The PDK used here is ASAP7 with modified .lib files: the timing, capacitance and power values were changed, while the .lef, .gds and wire RC files are unchanged. All results below are for the modified .lib, and differ from what the original PDK gives.

`config.mk`:
```
export PLATFORM = asap7
export DESIGN_NAME = pc_seq_unit
export DESIGN_NICKNAME = d
export VERILOG_FILES = /design/src/rtl/pc_seq_pkg.sv /design/src/rtl/pc_ret_stack.sv /design/src/rtl/pc_seq_unit.sv
export SDC_FILE = /design/constraint.sdc
export NUM_CORES = 1
export LEC_CHECK = 0
export BC_NLDM_LIB_FILES = /design/modified/asap7sc7p5t_AO_RVT_FF_nldm_211120.lib /design/modified/asap7sc7p5t_INVBUF_RVT_FF_nldm_220122.lib /design/modified/asap7sc7p5t_OA_RVT_FF_nldm_211120.lib /design/modified/asap7sc7p5t_SIMPLE_RVT_FF_nldm_211120.lib /design/modified/asap7sc7p5t_SEQ_RVT_FF_nldm_220123.lib
export BUFFER_PORTS_ARGS = -buffer_cell BUFx2_ASAP7_75t_R
export CORE_MARGIN = 1
export CORE_UTILIZATION = 30
export CORNER = BC
export DETAILED_ROUTE_END_ITERATION = 6
export HOLD_SLACK_MARGIN = 8.0
export PLACE_DENSITY = 0.54
export SLEW_MARGIN = 25
export SYNTH_ARGS = -nofsm -noshare
export SYNTH_HDL_FRONTEND = slang
export SYNTH_SLANG_ARGS = --single-unit
```
`constraint.sdc`:
```
# times in ps, capacitances in fF
create_clock -name I_clk -period 315 [get_ports I_clk]
set_input_delay 15.75 -clock I_clk [delete_from_list [all_inputs] [get_ports I_clk]]
set_output_delay 15.75 -clock I_clk [all_outputs]
set_load 5 [all_outputs]
```
`src/rtl/pc_seq_pkg.sv`:
```
// Shared opcode encodings for the program-counter sequencer and its return stack.
package pc_seq_pkg;

  localparam int unsigned PC_OP_W = 3;

  localparam logic [PC_OP_W-1:0] OP_HOLD = 3'b000;
  localparam logic [PC_OP_W-1:0] OP_INC  = 3'b001;
  localparam logic [PC_OP_W-1:0] OP_JMP  = 3'b010;
  localparam logic [PC_OP_W-1:0] OP_BR   = 3'b011;
  localparam logic [PC_OP_W-1:0] OP_CALL = 3'b100;
  localparam logic [PC_OP_W-1:0] OP_RET  = 3'b101;
  localparam logic [PC_OP_W-1:0] OP_RST  = 3'b110;
  localparam logic [PC_OP_W-1:0] OP_RSVD = 3'b111;

endpackage

```
`src/rtl/pc_ret_stack.sv`:
```
// Return-address LIFO, updated on the falling clock edge. Push-when-full and
// pop-when-empty are silently ignored; clear has priority over both.
module pc_ret_stack #(
  parameter int unsigned PC_W  = 16,
  parameter int unsigned DEPTH = 4,
  localparam int unsigned CntW = $clog2(DEPTH + 1)
) (
  input  logic            clk_i,
  input  logic            rst_ni,
  input  logic            push_i,
  input  logic            pop_i,
  input  logic            clear_i,
  input  logic [PC_W-1:0] data_i,
  output logic [PC_W-1:0] top_o,
  output logic [CntW-1:0] count_o,
  output logic            full_o,
  output logic            empty_o
);

  localparam int unsigned IdxW = (DEPTH > 1) ? $clog2(DEPTH) : 1;

  logic [PC_W-1:0] mem_q [DEPTH];
  logic [CntW-1:0] count_q, count_d;
  logic [IdxW-1:0] wr_idx, rd_idx;
  logic            do_push, do_pop;

  assign full_o  = (count_q == CntW'(DEPTH));
  assign empty_o = (count_q == '0);
  assign count_o = count_q;

  assign do_push = push_i && !full_o && !clear_i;
  assign do_pop  = pop_i && !empty_o && !clear_i;

  // Index truncation is harmless: writes are blocked when full, reads unused when empty.
  assign wr_idx = IdxW'(count_q);
  assign rd_idx = IdxW'(count_q - CntW'(1));
  assign top_o  = mem_q[rd_idx];

  always_comb begin
    count_d = count_q;
    if (clear_i) begin
      count_d = '0;
    end else if (do_push) begin
      count_d = count_q + CntW'(1);
    end else if (do_pop) begin
      count_d = count_q - CntW'(1);
    end
  end

  always_ff @(negedge clk_i or negedge rst_ni) begin
    if (!rst_ni) begin
      count_q <= '0;
    end else begin
      count_q <= count_d;
    end
  end

  // Storage needs no reset; occupancy alone defines which entries are valid.
  always_ff @(negedge clk_i) begin
    if (do_push) begin
      mem_q[wr_idx] <= data_i;
    end
  end

endmodule

```
`src/rtl/pc_seq_unit.sv`:
```
// Program-counter sequencer with relative branch, call/return stack and sticky
// stack-fault flag. Define PC_TRAP_EN to redirect faults to TRAP_VEC.
module pc_seq_unit
  import pc_seq_pkg::*;
#(
  parameter int unsigned     PC_W      = 16,
  parameter int unsigned     OFF_W     = 8,
  parameter int unsigned     DEPTH     = 4,
  parameter logic [PC_W-1:0] RESET_VEC = '0,
  parameter logic [PC_W-1:0] TRAP_VEC  = {PC_W{1'b1}}
) (
  input  logic                         I_clk,
  input  logic                         I_rst_n,
  input  logic                         I_en,
  input  logic [PC_OP_W-1:0]           I_opcode,
  input  logic [PC_W-1:0]              I_target,
  input  logic [OFF_W-1:0]             I_offset,
  output logic [PC_W-1:0]              O_pc,
  output logic [$clog2(DEPTH+1)-1:0]   O_sp,
  output logic                         O_stack_full,
  output logic                         O_stack_empty,
  output logic                         O_err
);

`ifdef PC_TRAP_EN
  localparam bit TrapEn = 1'b1;
`else
  localparam bit TrapEn = 1'b0;
`endif

  logic [PC_W-1:0] pc_q, pc_d;
  logic            err_q, err_d;
  logic [PC_W-1:0] pc_inc, off_ext, stk_top;
  logic            push, pop, clear, fault;
  logic            stk_full, stk_empty;

  assign pc_inc  = pc_q + PC_W'(1);
  assign off_ext = PC_W'($signed(I_offset));

  always_comb begin
    pc_d  = pc_q;
    err_d = err_q;
    push  = 1'b0;
    pop   = 1'b0;
    clear = 1'b0;
    fault = 1'b0;
    if (I_en) begin
      case (I_opcode)
        OP_INC: pc_d = pc_inc;
        OP_JMP: pc_d = I_target;
        OP_BR:  pc_d = pc_q + off_ext;
        OP_CALL: begin
          pc_d  = I_target;
          push  = !stk_full;
          fault = stk_full;
        end
        OP_RET: begin
          if (stk_empty) begin
            pc_d  = pc_inc;
            fault = 1'b1;
          end else begin
            pc_d = stk_top;
            pop  = 1'b1;
          end
        end
        OP_RST: begin
          pc_d  = RESET_VEC;
          err_d = 1'b0;
          clear = 1'b1;
        end
        OP_RSVD: fault = 1'b1;
        default: ;
      endcase
      if (fault) begin
        err_d = 1'b1;
        if (TrapEn) begin
          pc_d = TRAP_VEC;
        end
      end
    end
  end

  always_ff @(negedge I_clk or negedge I_rst_n) begin
    if (!I_rst_n) begin
      pc_q  <= RESET_VEC;
      err_q <= 1'b0;
    end else begin
      pc_q  <= pc_d;
      err_q <= err_d;
    end
  end

  pc_ret_stack #(
    .PC_W  (PC_W),
    .DEPTH (DEPTH)
  ) u_stack (
    .clk_i   (I_clk),
    .rst_ni  (I_rst_n),
    .push_i  (push),
    .pop_i   (pop),
    .clear_i (clear),
    .data_i  (pc_inc),
    .top_o   (stk_top),
    .count_o (O_sp),
    .full_o  (stk_full),
    .empty_o (stk_empty)
  );

  assign O_pc          = pc_q;
  assign O_err         = err_q;
  assign O_stack_full  = stk_full;
  assign O_stack_empty = stk_empty;

endmodule

```
`asap7_excerpts/config.mk`:
```
# Some lines of asap7/config.mk
# The design's config.mk overrides what is set with ?=.
export DONT_USE_CELLS          = *x1p*_ASAP7* *xp*_ASAP7*
export DONT_USE_CELLS          += SDF* ICG*
export IO_PLACER_H             ?= M4
export IO_PLACER_V             ?= M5
export PLACE_DENSITY ?= 0.60
export MIN_ROUTING_LAYER       ?= M2
export MIN_CLK_ROUTING_LAYER   ?= M4
export MAX_ROUTING_LAYER       ?= M7
```
`asap7_excerpts/tech.lef`:
```
# Some lines of asap7/lef/asap7_tech_1x_201209.lef
LAYER M2
  TYPE ROUTING ;
  DIRECTION HORIZONTAL ;
  WIDTH 0.018 ;
  PITCH 0.045 0.036 ;
END M2
LAYER M3
  TYPE ROUTING ;
  DIRECTION VERTICAL ;
  PITCH 0.036 ;
  WIDTH 0.018 ;
END M3
LAYER M4
  TYPE ROUTING ;
  DIRECTION HORIZONTAL ;
  PITCH 0.048 ;
  WIDTH 0.024 ;
END M4
LAYER M5
  TYPE ROUTING ;
  DIRECTION VERTICAL ;
  PITCH 0.048 ;
  WIDTH 0.024 ;
END M5
LAYER M6
  TYPE ROUTING ;
  DIRECTION HORIZONTAL ;
  PITCH 0.064 ;
  WIDTH 0.032 ;
END M6
LAYER M7
  TYPE ROUTING ;
  DIRECTION VERTICAL ;
  PITCH 0.064 ;
  WIDTH 0.032 ;
  TYPE ROUTING ;
  DIRECTION VERTICAL ;
END M7
# Some lines of asap7/lef/asap7sc7p5t_28_R_1x_220121a.lef
SITE asap7sc7p5t
  CLASS CORE ;
  SIZE 0.054 BY 0.270 ;
END asap7sc7p5t
```
`asap7_excerpts/setRC.tcl`:
```
# Some lines of asap7/setRC.tcl
# Resistance in kohm and capacitance in fF, per um of wire. Final timing uses extracted values instead.
set_layer_rc -layer M2 -resistance 4.62311E-02 -capacitance 1.84542E-01
set_layer_rc -layer M3 -resistance 3.63251E-02 -capacitance 1.53955E-01
set_layer_rc -layer M4 -resistance 2.03083E-02 -capacitance 1.89434E-01
set_layer_rc -layer M5 -resistance 1.93005E-02 -capacitance 1.71593E-01
set_layer_rc -layer M6 -resistance 1.18619E-02 -capacitance 1.76146E-01
set_layer_rc -layer M7 -resistance 1.25311E-02 -capacitance 1.47030E-01
set_wire_rc -signal -resistance 3.23151E-02 -capacitance 1.73323E-01
set_wire_rc -clock -resistance 5.13971E-02 -capacitance 1.44549E-01
```
`asap7_excerpts/modified/cells.lib`:
```
/* modified .lib (not the original values) */
/* An excerpt, not the whole library; the values are the modified ones that the flow read. Cells:
   for some kinds of gate, the type with the most total area after synthesis of run 1. The tables
   are samples, cut to their first index points. Units and nominal conditions, the same in each
   file, are given once. Everything else is left out. */
/* /design/modified/asap7sc7p5t_AO_RVT_FF_nldm_211120.lib (modified) */
library (asap7sc7p5t_AO_RVT_FF_nldm_211120) {
  delay_model : table_lookup;
  capacitive_load_unit (1,ff);
  leakage_power_unit : "1pW";
  time_unit : "1ps";
  voltage_unit : "1V";
  input_threshold_pct_fall : 50;
  input_threshold_pct_rise : 50;
  nom_voltage : 0.77;
  output_threshold_pct_fall : 50;
  output_threshold_pct_rise : 50;
  slew_lower_threshold_pct_fall : 10;
  slew_lower_threshold_pct_rise : 10;
  slew_upper_threshold_pct_fall : 90;
  slew_upper_threshold_pct_rise : 90;
  lu_table_template (delay_template_7x7_x1) {
    variable_1 : input_net_transition;
    variable_2 : total_output_net_capacitance;
  }
  cell (AO21x1_ASAP7_75t_R) {
    area : 0.08748;
    leakage_power () {
      value : 59.0509;
    }
    pin (Y) {
      direction : output;
      function : "(A1 * A2) + (B)";
      timing () {
        related_pin : "A1";
        timing_sense : positive_unate;
        timing_type : combinational;
        cell_rise (delay_template_7x7_x1) {
          index_1 ("5, 10");
          index_2 ("0.72, 1.44, 2.88");
          values ( \
            "13.7822, 16.3247, 20.8787", \
            "14.7635, 17.3102, 21.8581" \
          );
        }
      }
    }
    pin (A1) {
      direction : input;
      capacitance : 0.496006;
      rise_capacitance : 0.496006;
      fall_capacitance : 0.489278;
    }
    pin (A2) {
      direction : input;
      capacitance : 0.507338;
      rise_capacitance : 0.507338;
      fall_capacitance : 0.507201;
    }
    pin (B) {
      direction : input;
      capacitance : 0.50757;
      rise_capacitance : 0.501454;
      fall_capacitance : 0.50757;
    }
  }
}
/* /design/modified/asap7sc7p5t_INVBUF_RVT_FF_nldm_220122.lib (modified) */
library (asap7sc7p5t_INVBUF_RVT_FF_nldm_211120) {
  lu_table_template (delay_template_7x7_x1) {
    variable_1 : input_net_transition;
    variable_2 : total_output_net_capacitance;
  }
  cell (BUFx2_ASAP7_75t_R) {
    area : 0.0729;
    leakage_power () {
      value : 94.8067;
    }
    pin (Y) {
      direction : output;
      function : "A";
      timing () {
        related_pin : "A";
        timing_sense : positive_unate;
        timing_type : combinational;
        cell_rise (delay_template_7x7_x1) {
          index_1 ("5, 10, 20");
          index_2 ("1.44, 2.88");
          values ( \
            "15.9129, 18.7808", \
            "17.825, 20.6856", \
            "21.2135, 24.0562" \
          );
        }
      }
    }
    pin (A) {
      direction : input;
      capacitance : 0.444322;
      rise_capacitance : 0.444322;
      fall_capacitance : 0.444064;
    }
  }
  cell (INVx1_ASAP7_75t_R) {
    area : 0.04374;
    leakage_power () {
      value : 22.8313;
    }
    pin (Y) {
      direction : output;
      function : "!A";
      timing () {
        related_pin : "A";
        timing_sense : negative_unate;
        timing_type : combinational;
        cell_rise (delay_template_7x7_x1) {
          index_1 ("5, 10, 20");
          index_2 ("0.72, 1.44, 2.88");
          values ( \
            "5.50842, 7.60293, 11.7043", \
            "7.07598, 9.38648, 13.4694", \
            "9.29438, 12.3634, 17.1995" \
          );
        }
      }
    }
    pin (A) {
      direction : input;
      capacitance : 0.512787;
      rise_capacitance : 0.512759;
      fall_capacitance : 0.512787;
    }
  }
}
/* /design/modified/asap7sc7p5t_OA_RVT_FF_nldm_211120.lib (modified) */
library (asap7sc7p5t_OA_RVT_FF_nldm_211120) {
  lu_table_template (delay_template_7x7_x1) {
    variable_1 : input_net_transition;
    variable_2 : total_output_net_capacitance;
  }
  power_lut_template (power_template_7x7_x1) {
    variable_1 : input_transition_time;
    variable_2 : total_output_net_capacitance;
  }
  cell (OA21x2_ASAP7_75t_R) {
    area : 0.10206;
    leakage_power () {
      value : 158.647;
    }
    pin (Y) {
      direction : output;
      function : "(A1 * B) + (A2 * B)";
      timing () {
        related_pin : "A1";
        timing_sense : positive_unate;
        timing_type : combinational;
        cell_rise (delay_template_7x7_x1) {
          index_1 ("5, 10, 20");
          index_2 ("1.44, 2.88, 5.76");
          values ( \
            "17.8315, 20.7166, 25.6586", \
            "19.4977, 22.3835, 27.3216", \
            "22.6922, 25.5483, 30.4763" \
          );
        }
      }
      internal_power () {
        related_pin : "B";
        when : "(!A1 * A2)";
        rise_power (power_template_7x7_x1) {
          index_1 ("5, 10, 20");
          index_2 ("1.44, 2.88");
          values ( \
            "0.19899, 0.208199", \
            "0.193583, 0.202181", \
            "0.189224, 0.195377" \
          );
        }
      }
    }
    pin (A1) {
      direction : input;
      capacitance : 0.575072;
      rise_capacitance : 0.567412;
      fall_capacitance : 0.575072;
    }
    pin (A2) {
      direction : input;
      capacitance : 0.603096;
      rise_capacitance : 0.603096;
      fall_capacitance : 0.603032;
    }
    pin (B) {
      direction : input;
      capacitance : 0.591779;
      rise_capacitance : 0.591779;
      fall_capacitance : 0.585204;
    }
  }
}
/* /design/modified/asap7sc7p5t_SIMPLE_RVT_FF_nldm_211120.lib (modified) */
library (asap7sc7p5t_SIMPLE_RVT_FF_nldm_250407) {
  lu_table_template (delay_template_7x7) {
    variable_1 : input_net_transition;
    variable_2 : total_output_net_capacitance;
  }
  power_lut_template (power_template_7x7) {
    variable_1 : input_transition_time;
    variable_2 : total_output_net_capacitance;
  }
  cell (AND4x1_ASAP7_75t_R) {
    area : 0.10206;
    cell_leakage_power : 84.5801;
    leakage_power () {
      value : 84.5801;
    }
    pin (Y) {
      direction : output;
      function : "(A * B * C * D)";
      timing () {
        related_pin : "A";
        timing_sense : positive_unate;
        timing_type : combinational;
        cell_rise (delay_template_7x7) {
          index_1 ("5, 10");
          index_2 ("0.72, 1.44");
          values ( \
            "33.8811, 39.0169", \
            "35.9416, 41.0751" \
          );
        }
      }
    }
    pin (A) {
      direction : input;
      capacitance : 0.480041;
      rise_capacitance : 0.479163;
      fall_capacitance : 0.480041;
    }
    pin (B) {
      direction : input;
      capacitance : 0.448117;
      rise_capacitance : 0.448117;
      fall_capacitance : 0.440421;
    }
    pin (C) {
      direction : input;
      capacitance : 0.446841;
      rise_capacitance : 0.446841;
      fall_capacitance : 0.438461;
    }
    pin (D) {
      direction : input;
      capacitance : 0.459941;
      rise_capacitance : 0.459941;
      fall_capacitance : 0.451029;
    }
  }
  cell (MAJx2_ASAP7_75t_R) {
    area : 0.13122;
    cell_leakage_power : 177.393;
    leakage_power () {
      value : 177.393;
    }
    pin (Y) {
      direction : output;
      function : "(A * B) + (A * C) + (B * C)";
      timing () {
        related_pin : "A";
        timing_sense : positive_unate;
        timing_type : combinational;
        cell_rise (delay_template_7x7) {
          index_1 ("5, 10");
          index_2 ("1.44, 2.88");
          values ( \
            "22.6068, 26.1044", \
            "24.5716, 28.0638" \
          );
        }
      }
    }
    pin (A) {
      direction : input;
      capacitance : 0.501668;
      rise_capacitance : 0.501668;
      fall_capacitance : 0.501435;
    }
    pin (B) {
      direction : input;
      capacitance : 0.950532;
      rise_capacitance : 0.942134;
      fall_capacitance : 0.950532;
    }
    pin (C) {
      direction : input;
      capacitance : 0.818566;
      rise_capacitance : 0.816628;
      fall_capacitance : 0.818566;
    }
  }
  cell (NAND2x1_ASAP7_75t_R) {
    area : 0.08748;
    cell_leakage_power : 65.7205;
    leakage_power () {
      value : 65.7205;
    }
    pin (Y) {
      direction : output;
      function : "(!A) + (!B)";
      timing () {
        related_pin : "A";
        timing_sense : negative_unate;
        timing_type : combinational;
        cell_rise (delay_template_7x7) {
          index_1 ("5, 10");
          index_2 ("0.72, 1.44, 2.88");
          values ( \
            "9.30593, 11.7086, 16.3792", \
            "11.2728, 13.6898, 18.3922" \
          );
        }
      }
      internal_power () {
        related_pin : "B";
        rise_power (power_template_7x7) {
          index_1 ("5, 10, 20");
          index_2 ("0.72, 1.44, 2.88");
          values ( \
            "0.233093, 0.254846, 0.274749", \
            "0.212594, 0.231467, 0.253419", \
            "0.205348, 0.216638, 0.231785" \
          );
        }
      }
    }
    pin (A) {
      direction : input;
      capacitance : 0.971082;
      rise_capacitance : 0.971082;
      fall_capacitance : 0.940779;
    }
    pin (B) {
      direction : input;
      capacitance : 0.972495;
      rise_capacitance : 0.971046;
      fall_capacitance : 0.972495;
    }
  }
  cell (NOR2x1_ASAP7_75t_R) {
    area : 0.08748;
    cell_leakage_power : 32.111;
    leakage_power () {
      value : 32.111;
    }
    pin (Y) {
      direction : output;
      function : "(!A * !B)";
      timing () {
        related_pin : "A";
        timing_sense : negative_unate;
        timing_type : combinational;
        cell_rise (delay_template_7x7) {
          index_1 ("5, 10");
          index_2 ("0.72, 1.44, 2.88");
          values ( \
            "9.40427, 12.0226, 17.1436", \
            "11.0935, 13.7954, 18.942" \
          );
        }
      }
    }
    pin (A) {
      direction : input;
      capacitance : 0.871552;
      rise_capacitance : 0.8422;
      fall_capacitance : 0.871552;
    }
    pin (B) {
      direction : input;
      capacitance : 0.883352;
      rise_capacitance : 0.883352;
      fall_capacitance : 0.881784;
    }
  }
  cell (OR2x2_ASAP7_75t_R) {
    area : 0.08748;
    cell_leakage_power : 145.247;
    leakage_power () {
      value : 145.247;
    }
    pin (Y) {
      direction : output;
      function : "(A) + (B)";
      timing () {
        related_pin : "A";
        timing_sense : positive_unate;
        timing_type : combinational;
        cell_rise (delay_template_7x7) {
          index_1 ("5, 10, 20");
          index_2 ("1.44, 2.88, 5.76");
          values ( \
            "16.1406, 18.8021, 23.4939", \
            "17.9042, 20.5588, 25.2593", \
            "21.2281, 23.8825, 28.5707" \
          );
        }
      }
    }
    pin (A) {
      direction : input;
      capacitance : 0.419107;
      rise_capacitance : 0.409903;
      fall_capacitance : 0.419107;
    }
    pin (B) {
      direction : input;
      capacitance : 0.417591;
      rise_capacitance : 0.417591;
      fall_capacitance : 0.417174;
    }
  }
  cell (TIEHIx1_ASAP7_75t_R) {
    area : 0.04374;
    cell_leakage_power : 0.579447;
    leakage_power () {
      value : 0.579447;
    }
    pin (H) {
      direction : output;
      function : "1";
    }
  }
  cell (XNOR2x2_ASAP7_75t_R) {
    area : 0.16038;
    cell_leakage_power : 129.667;
    leakage_power () {
      value : 129.667;
    }
    pin (Y) {
      direction : output;
      function : "(A * B) + (!A * !B)";
      timing () {
        related_pin : "A";
        timing_sense : non_unate;
        timing_type : combinational;
        cell_rise (delay_template_7x7) {
          index_1 ("5, 10, 20");
          index_2 ("1.44, 2.88");
          values ( \
            "30.4809, 33.814", \
            "32.1793, 35.5203", \
            "35.152, 38.4887" \
          );
        }
      }
    }
    pin (A) {
      direction : input;
      capacitance : 0.833325;
      rise_capacitance : 0.828389;
      fall_capacitance : 0.833325;
    }
    pin (B) {
      direction : input;
      capacitance : 0.781042;
      rise_capacitance : 0.781042;
      fall_capacitance : 0.707027;
    }
  }
}
/* /design/modified/asap7sc7p5t_SEQ_RVT_FF_nldm_220123.lib (modified) */
library (asap7sc7p5t_SEQ_RVT_FF_nldm_220123) {
  lu_table_template (delay_template_7x7) {
    variable_1 : input_net_transition;
    variable_2 : total_output_net_capacitance;
  }
  power_lut_template (passive_power_template_7x1) {
    variable_1 : input_transition_time;
  }
  cell (DFFLQNx1_ASAP7_75t_R) {
    area : 0.2916;
    leakage_power () {
      value : 99.4607;
    }
    pin (QN) {
      direction : output;
      function : "IQN";
      timing () {
        related_pin : "CLK";
        timing_sense : non_unate;
        timing_type : falling_edge;
        cell_rise (delay_template_7x7) {
          index_1 ("5, 10");
          index_2 ("0.72, 1.44, 2.88");
          values ( \
            "40.1989, 44.2808, 50.9006", \
            "42.068, 46.1486, 52.7765" \
          );
        }
      }
    }
    pin (CLK) {
      direction : input;
      capacitance : 0.454954;
      rise_capacitance : 0.454954;
      fall_capacitance : 0.454618;
      internal_power () {
        when : "(!D * !QN)";
        rise_power (passive_power_template_7x1) {
          index_1 ("5, 10");
          values ( \
            "0.406151, 0.401985" \
          );
        }
      }
    }
    pin (D) {
      direction : input;
      capacitance : 0.539937;
      rise_capacitance : 0.539937;
      fall_capacitance : 0.538065;
    }
    ff (IQN,IQNN) {
      clocked_on : "!CLK";
      next_state : "!D";
    }
  }
}
```
The following results are with the modified .lib, not the original.
==> Cells and area after synthesis of run 1, for the excerpt's cell types <==
{ "synth_cells_by_type": {"columns": ["lib_cell", "count", "total_area_um2"], "rows": [
  ["DFFLQNx1", 64, 18.662],
  ["NAND2x1", 76, 6.648],
  ["OA21x2", 63, 6.430],
  ["AO21x1", 61, 5.336],
  ["BUFx2", 56, 4.082],
  ["XNOR2x2", 23, 3.689],
  ["INVx1", 61, 2.668],
  ["NOR2x1", 27, 2.362],
  ["OR2x2", 22, 1.925],
  ["AND4x1", 15, 1.531],
  ["MAJx2", 3, 0.394],
  ["TIEHIx1", 1, 0.044],
  ["other types (31)", 198, 30.035],
  ["all cells", 670, 83.806]
]} }

The following results are with the modified .lib, not the original.
==> metrics.txt, run 1 <==
Syn Inst Count 670; Util after Layout 40.48%; Clock Power Share 12.1%; cell chain of the critical path BUFx12f, AND2x4, FAx1, INVx1, MAJx2, MAJx2, AO21x1, BUFx3, XNOR2x2, OA21x2, OA22x2; filler cell count 1,397; Startpoint Class primary input; Yosys reg bits between 80 and 90; Cell Pwr Density 22,040 nW/um^2; Total GRT Usage under 10%; global-route wire length before repair between 3 and 4 mm; critical path's top delay family adder cells; I/O pin cnt 52; Worst-Margin Slew between 90 and 100 ps; Routed Antenna Nets 0; yosys warns 1; worst hold slack approximately 52 ps; port bufs 51; GPL Wtd Cong 0.5527; required time of the worst setup path 207 ps; area occupied by multi-input gates around 52 sq um; Reg2Reg Setup Slack -16 ps; final setup vio count 32; Critical Path AT 258 ps; ys flop type DFFLQNx1; Seq. cell area 26.24 sq um; Net Switching 0.9429 mW; drt total wl 2.155 mm; R2R cell count 12; switching share of total power 38.44%; fin. max-slew vios 0; failing checks setup timing; worst-path maximum fanout 3; drt initial violations 171; register area share after synthesis a little under a third; Peak VDD IR around 7.3 mV; crit path to O_pc[8]; H-tree depth 3; post-synthesis cell area 83.81 sq um; max_slew headroom 71.59%; vias in the first global route 6,301; Vias/cell 6.953; Rows 61; internal power 1.510 mW; total of max-cap violations 0; Pre-antenna DRT Iters 4; CP Capture Type register; cell repeated most along the worst path MAJx2; Residual DRC 0; CTS Root Cell BUFx4; Comb pwr share approximately three fifths; hold path start u_stack.mem_q[2][5]; CP peak stage delay 32 ps; clk slew on worst S/H paths between 20 and 25 ps; HP Class register to register; commonest cells after routing, fill and taps aside BUFx3, DFFLQNx1, OA21x2, AO21x1; ys async rst share 23.81%; worst skew pair latency 70 ps; via count 7,029; overflow left after global routing 0; share of layout cells above drive strength 1 52.42%; Die Span X 18.71 um; pin count of the biggest net entering global routing 30; Die H 18.71 um; Mapped Avg Cell Area 0.1251 sq um; Area Growth Syn to Fin 32.76%; n_diodes 0; clk sinks 84; Initial Util a little under a third; WS Path Type primary input to register; hpwl dp 1.527 mm; CTS tree built; unrepaired setup endpoints after global routing yes; FF-to-FF End O_pc[8]; Buf/Inv on CP 3; RR Startpoint O_pc[0]; commonest non-fill, non-tap cell in the layout BUFx3; cell count along the critical path 11; Fin. Hold Viols 0; die area 350.2 sq um; worst slack, placed -128.7 ps; leak pwr between 70 and 80 nW; sequential group share of total power 26.5%; fin worst setup slack -51.10 ps; Yosys cell types 43; CTS buffer count 9; Layout Nets 915; post-route clock skew 12.58 ps; routed wire length per instance 2.132 um; beginning of the critical path I_offset[0]; clk buf depth 2; CP max-delay cell XNOR2x2; Core Box Area 274.8 sq um; outcome finished, violations left
==> worst min-delay path, stage by stage, from the launching register on <==
cell and delay [ps]:
DFFLQNx1 46, INVx1 8, AO21x1 14
==> how the worst min path moves through the flow <==
stage / to / slack [ps] / cells after the start
3_5_place_dp: u_stack.mem_q[2][4] / 54 / 2
6_report: u_stack.mem_q[2][5] / 52 / 2
4_1_cts: u_stack.mem_q[2][5] / 52 / 2
5_1_grt: u_stack.mem_q[2][5] / 53 / 2
2_1_floorplan: u_stack.mem_q[3][3] / 53 / 2
3_3_place_gp: u_stack.mem_q[3][5] / 54 / 2
==> registers in the layout, summed over array words and instances, names as in the netlist <==
register,flops
u_stack.count_o,3
u_stack.mem_q,64
O_pc,16
O_err,1
==> cell type report <==
cell class                      instances  share of cell area (%)
Tie cell                               20                  0.7863
Clock buffer                           13                   1.559
Inverter                               61                   2.883
Timing Repair Buffer                  223                   20.15
Tap cell                              122                   3.197
Multi-Input combinational cell        465                   46.85
Clock inverter                         23                  0.9828
Sequential cell                        84                   23.59
==> power by group through the flow <==
stage	logic, mW	clock network [mW]	registers [mW]
after floorplan	1.07	0.0176	0.650
after global placement	1.30	0.0176	0.664
after detailed placement	1.30	0.0176	0.664
after CTS	1.50	0.300	0.650
after global routing	1.58	0.315	0.661
final	1.51	0.297	0.649
==> repair_timing <==
| action | 4_1_cts | 5_1_grt |
|---|---|---|
| setup endpoints to repair | 35 | 36 |
| pin swaps | 29 | 28 |
| cloned | 3 | 0 |
| setup buffers | 47 | 17 |
| resized for setup | 112 | 5 |
| hold buffers | 0 | 0 |
==> synth_stat cells (all sizes together), types with 7 or more instances <==
cell	instances	area, sq um
NAND2	76	6.648
DFFLQN	64	18.66
OA21	63	6.430
INV	62	2.726
AO21	61	5.336
BUF	58	4.374
NOR2	27	2.362
OA211	27	3.149
XNOR2	27	4.389
OR2	22	1.925
OAI21	21	2.449
DFFASRHQN	20	7.582
AO221	19	2.770
AND2	15	1.371
AND4	15	1.531
OR3	15	1.312
OA22	9	1.312
OR4	9	0.9185
AND3	7	0.6415
AOI21	7	0.8165
==> cell families after synthesis <==
family | count (synthesis) | share of synthesized area [%]
buffers and inverters | 120 | 8.473
other | 1 | 0.05219
XOR/XNOR | 32 | 6.193
AND/OR/NAND/NOR | 201 | 22.49
AO/OA/AOI/OAI | 228 | 30.76
flip-flops | 84 | 31.32
adder cells (fa/ha/maj) | 4 | 0.7133
==> metal layers <==
layer / vias up / share of wire, % / track usage, % / wire (um)
M1: 2721 / - / - / -
M2: 3926 / 43 / 18.94 / 921
M3: 350 / 48 / 15.09 / 1026
M4: 32 / 8.3 / 1.885 / 178
M5: 0 / 1.3 / 1.162 / 28
M6: 0 / 0 / 0 / 0
M7: - / 0 / 0 / 0
==> metrics by stage <==
stage,power (mW),instances,area (sq um),setup TNS (ps)
6_report,2.453,1011,111.3,-667.6
5_1_grt,2.552,1011,111.3,-843.1
4_1_cts,2.450,999,110.3,-736.7
3_5_place_dp,1.981,914,99.65,-4477
3_3_place_gp,1.978,914,99.65,-4434
2_1_floorplan,1.737,689,89.01,-1738
Note: power is estimated with default switching activity, not from simulation.
==> inputs of run 2 (changes only) <==
--- a/config.mk
+++ b/config.mk
@@ -8,11 +8,11 @@
 export BC_NLDM_LIB_FILES = /design/modified/asap7sc7p5t_AO_RVT_FF_nldm_211120.lib /design/modified/asap7sc7p5t_INVBUF_RVT_FF_nldm_220122.lib /design/modified/asap7sc7p5t_OA_RVT_FF_nldm_211120.lib /design/modified/asap7sc7p5t_SIMPLE_RVT_FF_nldm_211120.lib /design/modified/asap7sc7p5t_SEQ_RVT_FF_nldm_220123.lib
 export BUFFER_PORTS_ARGS = -buffer_cell BUFx2_ASAP7_75t_R
 export CORE_MARGIN = 1
-export CORE_UTILIZATION = 30
+export CORE_UTILIZATION = 45
 export CORNER = BC
 export DETAILED_ROUTE_END_ITERATION = 6
 export HOLD_SLACK_MARGIN = 8.0
-export PLACE_DENSITY = 0.54
+export PLACE_DENSITY = 0.72
 export SLEW_MARGIN = 25
 export SYNTH_ARGS = -nofsm -noshare
 export SYNTH_HDL_FRONTEND = slang
The following results are with the modified .lib, not the original.
==> run 2 against run 1 <==
- the run still ends with setup timing unresolved
- first-iteration DRC count did not move
- sequential cell count did not move
- global-route usage rose by 2.8 points
- combinational power barely moved
- critical endpoint is now O_stack_empty
==> metrics.txt, run 2 (synthesized netlist as in run 1, its figures left out) <==
failing checks setup timing; GPL Wtd Cong 0.6113; routed wl M3 1.097 mm; beginning of the critical path u_stack.count_o[1]; max reg flops 64; I/O pin cnt 52; RR Startpoint O_pc[0]; Total GRT Usage 10.38%; Routed Antenna Nets 0; overflow left after global routing 0; Most flops, register u_stack.mem_q; CTS Root Cell BUFx4; total length of routed M4 wires 255 um; hpwl dp 1.505 mm; Fin. Hold Viols 0; routed wire length per instance 2.155 um; CTS tree built; Critical Path AT 356 ps; Initial Util 45.62%; required time of the worst setup path 299 ps; H-tree depth 3; pin count of the biggest net entering global routing 30; clk buf depth 2; Startpoint Class register; Peak VDD IR 6.000 mV; fin worst setup slack -56.29 ps; Area Growth Syn to Fin 31.33%; die area 244.8 sq um; Hold Buf Count CTS 0; Vias/cell 7.220; commonest cells after routing, fill and taps aside BUFx3, DFFLQNx1, OA21x2, AO21x1, INVx1; Total Power 2.424 mW; Reg2Reg Setup Slack -12 ps; total of max-cap violations 0; commonest non-fill, non-tap cell in the layout BUFx3; R2R cell count 12; WS Path Type register to output port; Layout Nets 912; drt initial violations 171; Die H 15.65 um; drt total wl 2.125 mm; HP Class register to register; max_slew headroom 72.96%; Rows 50; outcome finished, violations left; Cell Pwr Density 22,020 nW/um^2; FF-to-FF End O_pc[8]; via count roughly 7,000; vias in the first global route ~6,500; worst slack, placed -126.8 ps; clk sinks between 80 and 90; Residual DRC 0; share of layout cells above drive strength 1 52.60%; Worst-Margin Slew 86.54 ps; Die Span X 15.65 um; M2 wire length 726 um; Pre-antenna DRT Iters 4; CTS buffer count 9; total negative slack -666.4 ps; final setup vio count 33; post-route clock skew around 12 ps; unrepaired setup endpoints after global routing yes; fin. max-slew vios 0; Post-DP Area 98.46 sq um; global-route wire length before repair 3.256 mm; crit path to O_stack_empty; leak pwr 71.58 nW; worst-path maximum fanout 3; worst skew pair latency 69 ps; CP Capture Type output port; Design Area, Final about 110 sq um; Core Box Area 183.7 sq um; n_diodes 0; port bufs 51; clk slew on worst S/H paths 20 ps
-- run 2: cell count changes in the layout (fill, tap and decap cells not counted), sizes merged --
cell  previous run  this run
BUF            236       233
-- run 2: metrics by stage --
stage / utilization (%) / hold WS [ps] / std cells
detailed placement: 53.60 / 54.75 / 887
CTS: 58.89 / 51.68 / 968
global placement: 53.60 / 54.63 / 887
floorplan: - / 53.32 / 689
global route: 59.91 / 53.76 / 986
finish: 59.91 / 51.90 / 986
-- run 2: worst min-delay path by stage --
stage	depth (start not counted)	from	endpoint	slack, ps
2_1_floorplan	2	u_stack.mem_q[3][3]	u_stack.mem_q[3][3]	53
3_3_place_gp	2	u_stack.mem_q[3][3]	u_stack.mem_q[3][3]	55
3_5_place_dp	2	u_stack.mem_q[3][5]	u_stack.mem_q[3][5]	55
4_1_cts	2	u_stack.mem_q[3][4]	u_stack.mem_q[3][4]	52
5_1_grt	2	u_stack.mem_q[3][4]	u_stack.mem_q[3][4]	54
6_report	2	u_stack.mem_q[3][4]	u_stack.mem_q[3][4]	52
-- run 2: timing repair --
action,in CTS,in global routing
endpoints found under the setup margin,35,33
gates resized for setup,114,5
pin swaps,28,24
setup buffers,45,19
cloned,3,2
-- run 2: critical path: stages, from the launching register on --
cell,delay [ps]
DFFASRHQNx1,58
NAND2x1,23
OR2x2,23
INVx2,7
BUFx6f,17
-- run 2: layer usage --
layer | global-route usage (%) | vias to the layer above | part of all wire [%]
M7 | 0 | - | 0
M6 | 0 | 0 | 0
M5 | 1.791 | 0 | 2.1
M4 | 2.608 | 40 | 12
M3 | 22.15 | 504 | 52
M2 | 23.50 | 3859 | 34
M1 | - | 2716 | -
-- run 2: final cells by class --
type	count	area, sq um
tie cells	20	0.8748
flip-flops and latches	84	26.24
repair buffers	220	21.96
fillers	889	73.64
well taps	100	2.916
inverters	61	3.193
clock inverters	23	1.123
multi-input cells	465	52.34
clock buffers	13	1.414
-- run 2: report_power, final --
part           internal (mW)  leakage [nW]  switching [mW]  total (mW)
sequential             0.526          7.57           0.127       0.653
combinational          0.833          62.5           0.671        1.50
clock                  0.116          1.54           0.151       0.266
==> inputs of run 3 (changes only) <==
--- a/config.mk
+++ b/config.mk
@@ -7,12 +7,14 @@
 export LEC_CHECK = 0
 export BC_NLDM_LIB_FILES = /design/modified/asap7sc7p5t_AO_RVT_FF_nldm_211120.lib /design/modified/asap7sc7p5t_INVBUF_RVT_FF_nldm_220122.lib /design/modified/asap7sc7p5t_OA_RVT_FF_nldm_211120.lib /design/modified/asap7sc7p5t_SIMPLE_RVT_FF_nldm_211120.lib /design/modified/asap7sc7p5t_SEQ_RVT_FF_nldm_220123.lib
 export BUFFER_PORTS_ARGS = -buffer_cell BUFx2_ASAP7_75t_R
+export CELL_PAD_IN_SITES_DETAIL_PLACEMENT = 0
+export CELL_PAD_IN_SITES_GLOBAL_PLACEMENT = 1
 export CORE_MARGIN = 1
-export CORE_UTILIZATION = 45
+export CORE_UTILIZATION = 44
 export CORNER = BC
 export DETAILED_ROUTE_END_ITERATION = 6
 export HOLD_SLACK_MARGIN = 8.0
-export PLACE_DENSITY = 0.72
+export PLACE_DENSITY = 0.84
 export SLEW_MARGIN = 25
 export SYNTH_ARGS = -nofsm -noshare
 export SYNTH_HDL_FRONTEND = slang
The following results are with the modified .lib, not the original.
==> run 3 against run 2 <==
- the run still ends with setup timing unresolved
- final cell count fell by 0.41%
- combinational power barely moved
- non-clock buffer count fell by 4
- critical path depth fell by 1
- sequential share of layout area rose by 0.066 points
- die area rose by 2.0%
- clock power fell by 3%
- clock skew fell by 0.14 ps
- routed wire length fell by 2.9%
- critical path type unchanged
==> metrics.txt, run 3 (synthesized netlist as in run 1, its figures left out) <==
overflow left after global routing 0; cell chain of the critical path NAND2x1, NOR2x1, BUFx3; Cell Pwr Density about 22,000 nW/um^2; Design Area, Final 109.8 sq um; worst-path maximum fanout 3; I/O pin cnt 52; Util after Layout between 50% and 60%; clk slew on worst S/H paths between 20 and 25 ps; clk buf depth 2; pin count of the biggest net entering global routing 30; commonest cells after routing, fill and taps aside BUFx3, DFFLQNx1, OA21x2, AO21x1; Core Box Area 185.9 sq um; via count between 7,000 and 8,000; final setup vio count 33; Initial Util 45.08%; CTS buffer count 9; clk sinks 84; Total GRT Usage 10.13%; fin. max-slew vios 0; Startpoint Class register; CP max-delay cell DFFASRHQNx1; total of max-cap violations 0; Area Growth Syn to Fin 30.97%; GPL Wtd Cong 0.5854; CTS Root Cell BUFx4; port bufs 51; CTS tree built; worst skew pair latency between 60 and 70 ps; fin worst setup slack -61.60 ps; unrepaired setup endpoints after global routing yes; n_diodes 0; Fin. Hold Viols 0; Vias/cell 7.232; H-tree depth 3; die area 249.7 sq um; outcome finished, violations left; HP Class register to register; Routed Antenna Nets 0; share of layout cells above drive strength 1 52.38%; global-route wire length before repair 3.262 mm; Peak VDD IR 6.020 mV; Post-DP Area 98.40 sq um; hpwl dp 1.489 mm; routed wire length per instance 2.102 um; post-route clock skew between 10 and 15 ps; Pre-antenna DRT Iters 4; Critical Path AT between 300 and 400 ps; Rows 50; CP peak stage delay 57 ps; critical path's top delay family flip-flops; Layout Nets roughly 910; required time of the worst setup path 299 ps; drt initial violations around 160; drt total wl 2.064 mm; commonest non-fill, non-tap cell in the layout BUFx3; failing checks setup timing; Total Power between 2 and 2.5 mW; Most flops, register u_stack.mem_q; max_slew headroom 72.21%; max reg flops 64; CP Capture Type output port; vias in the first global route roughly 6,600; Worst-Margin Slew 88.94 ps; leak pwr 70.68 nW; Die H 15.80 um; Buf/Inv on CP 1; WS Path Type register to output port; Residual DRC 0; Die Span X 15.80 um
==> run 3: cell types whose count changed in the layout (fill, tap and decap cells not counted), moves of 2 or more <==
cell   previous run  this run
BUFx3           142       139
INVx2            18        21
INVx3             4         2
BUFx4            13        10
==> run 3: final cells by class <==
cell class | count | area [sq um]
Tie cell | 20 | 0.8748
Clock buffer | 9 | 0.9185
Timing Repair Buffer | 216 | 21.45
Multi-Input combinational cell | 465 | 52.20
Sequential cell | 84 | 26.24
Inverter | 61 | 3.193
Fill cell | 913 | 76.14
Clock inverter | 27 | 1.968
Tap cell | 100 | 2.916
==> run 3: where the power goes <==
group | leakage [nW] | switching [mW] | total [mW] | internal, mW
Sequential | 7.57 | 0.127 | 0.653 | 0.526
Combinational | 61.8 | 0.665 | 1.48 | 0.819
Clock | 1.34 | 0.162 | 0.257 | 0.0954
==> run 3: worst min-delay path, delay by kind of cell (launching register included) <==
family,cells,cell delay (ps)
flops,1,46
compound gates,1,14
buf+inv,1,8
==> run 3: final timing paths <==
check,slack [ps],endpoint,from,cells past startpoint
hold reg to reg,52,u_stack.mem_q[3][3],u_stack.mem_q[3][3],2
min in group asynchronous,111,O_pc[13],I_rst_n,1
max in group asynchronous,180,u_stack.count_o[1],I_rst_n,1
setup / recovery,-62,O_stack_full,u_stack.count_o[1],3
hold / removal,52,u_stack.mem_q[3][3],u_stack.mem_q[3][3],2
setup reg to reg,-15,O_pc[8],O_pc[0],12
==> run 3: metal layers <==
metal,vias up,track usage [%],share of wire [%],routed length (um)
M7,-,0,0,0
M3,495,21.58,51,1058
M6,0,0,0,0
M5,0,1.206,1.3,26
M2,3863,23.40,36,741
M4,34,2.735,12,238
M1,2710,-,-,-
==> run 3: what timing repair did <==
action | in CTS | in global routing
gates cloned | 2 | 1
gates resized for setup | 98 | 12
endpoints found under the setup margin | 44 | 44
setup buffers | 49 | 17
hold buffers | 0 | 0
pin swaps | 36 | 30
==> run 3: through the flow <==
stage	std cells	setup WS (ps)	hold slack, ps	TNS [ps]
floorplan	689	-107.1	53.32	-1738
global placement	885	-123.1	54.36	-4495
detailed placement	885	-126.6	54.47	-4634
CTS	970	-59.58	52.15	-666.9
global route	982	-68.64	54.73	-832.3
finish	982	-61.60	52.42	-666.3
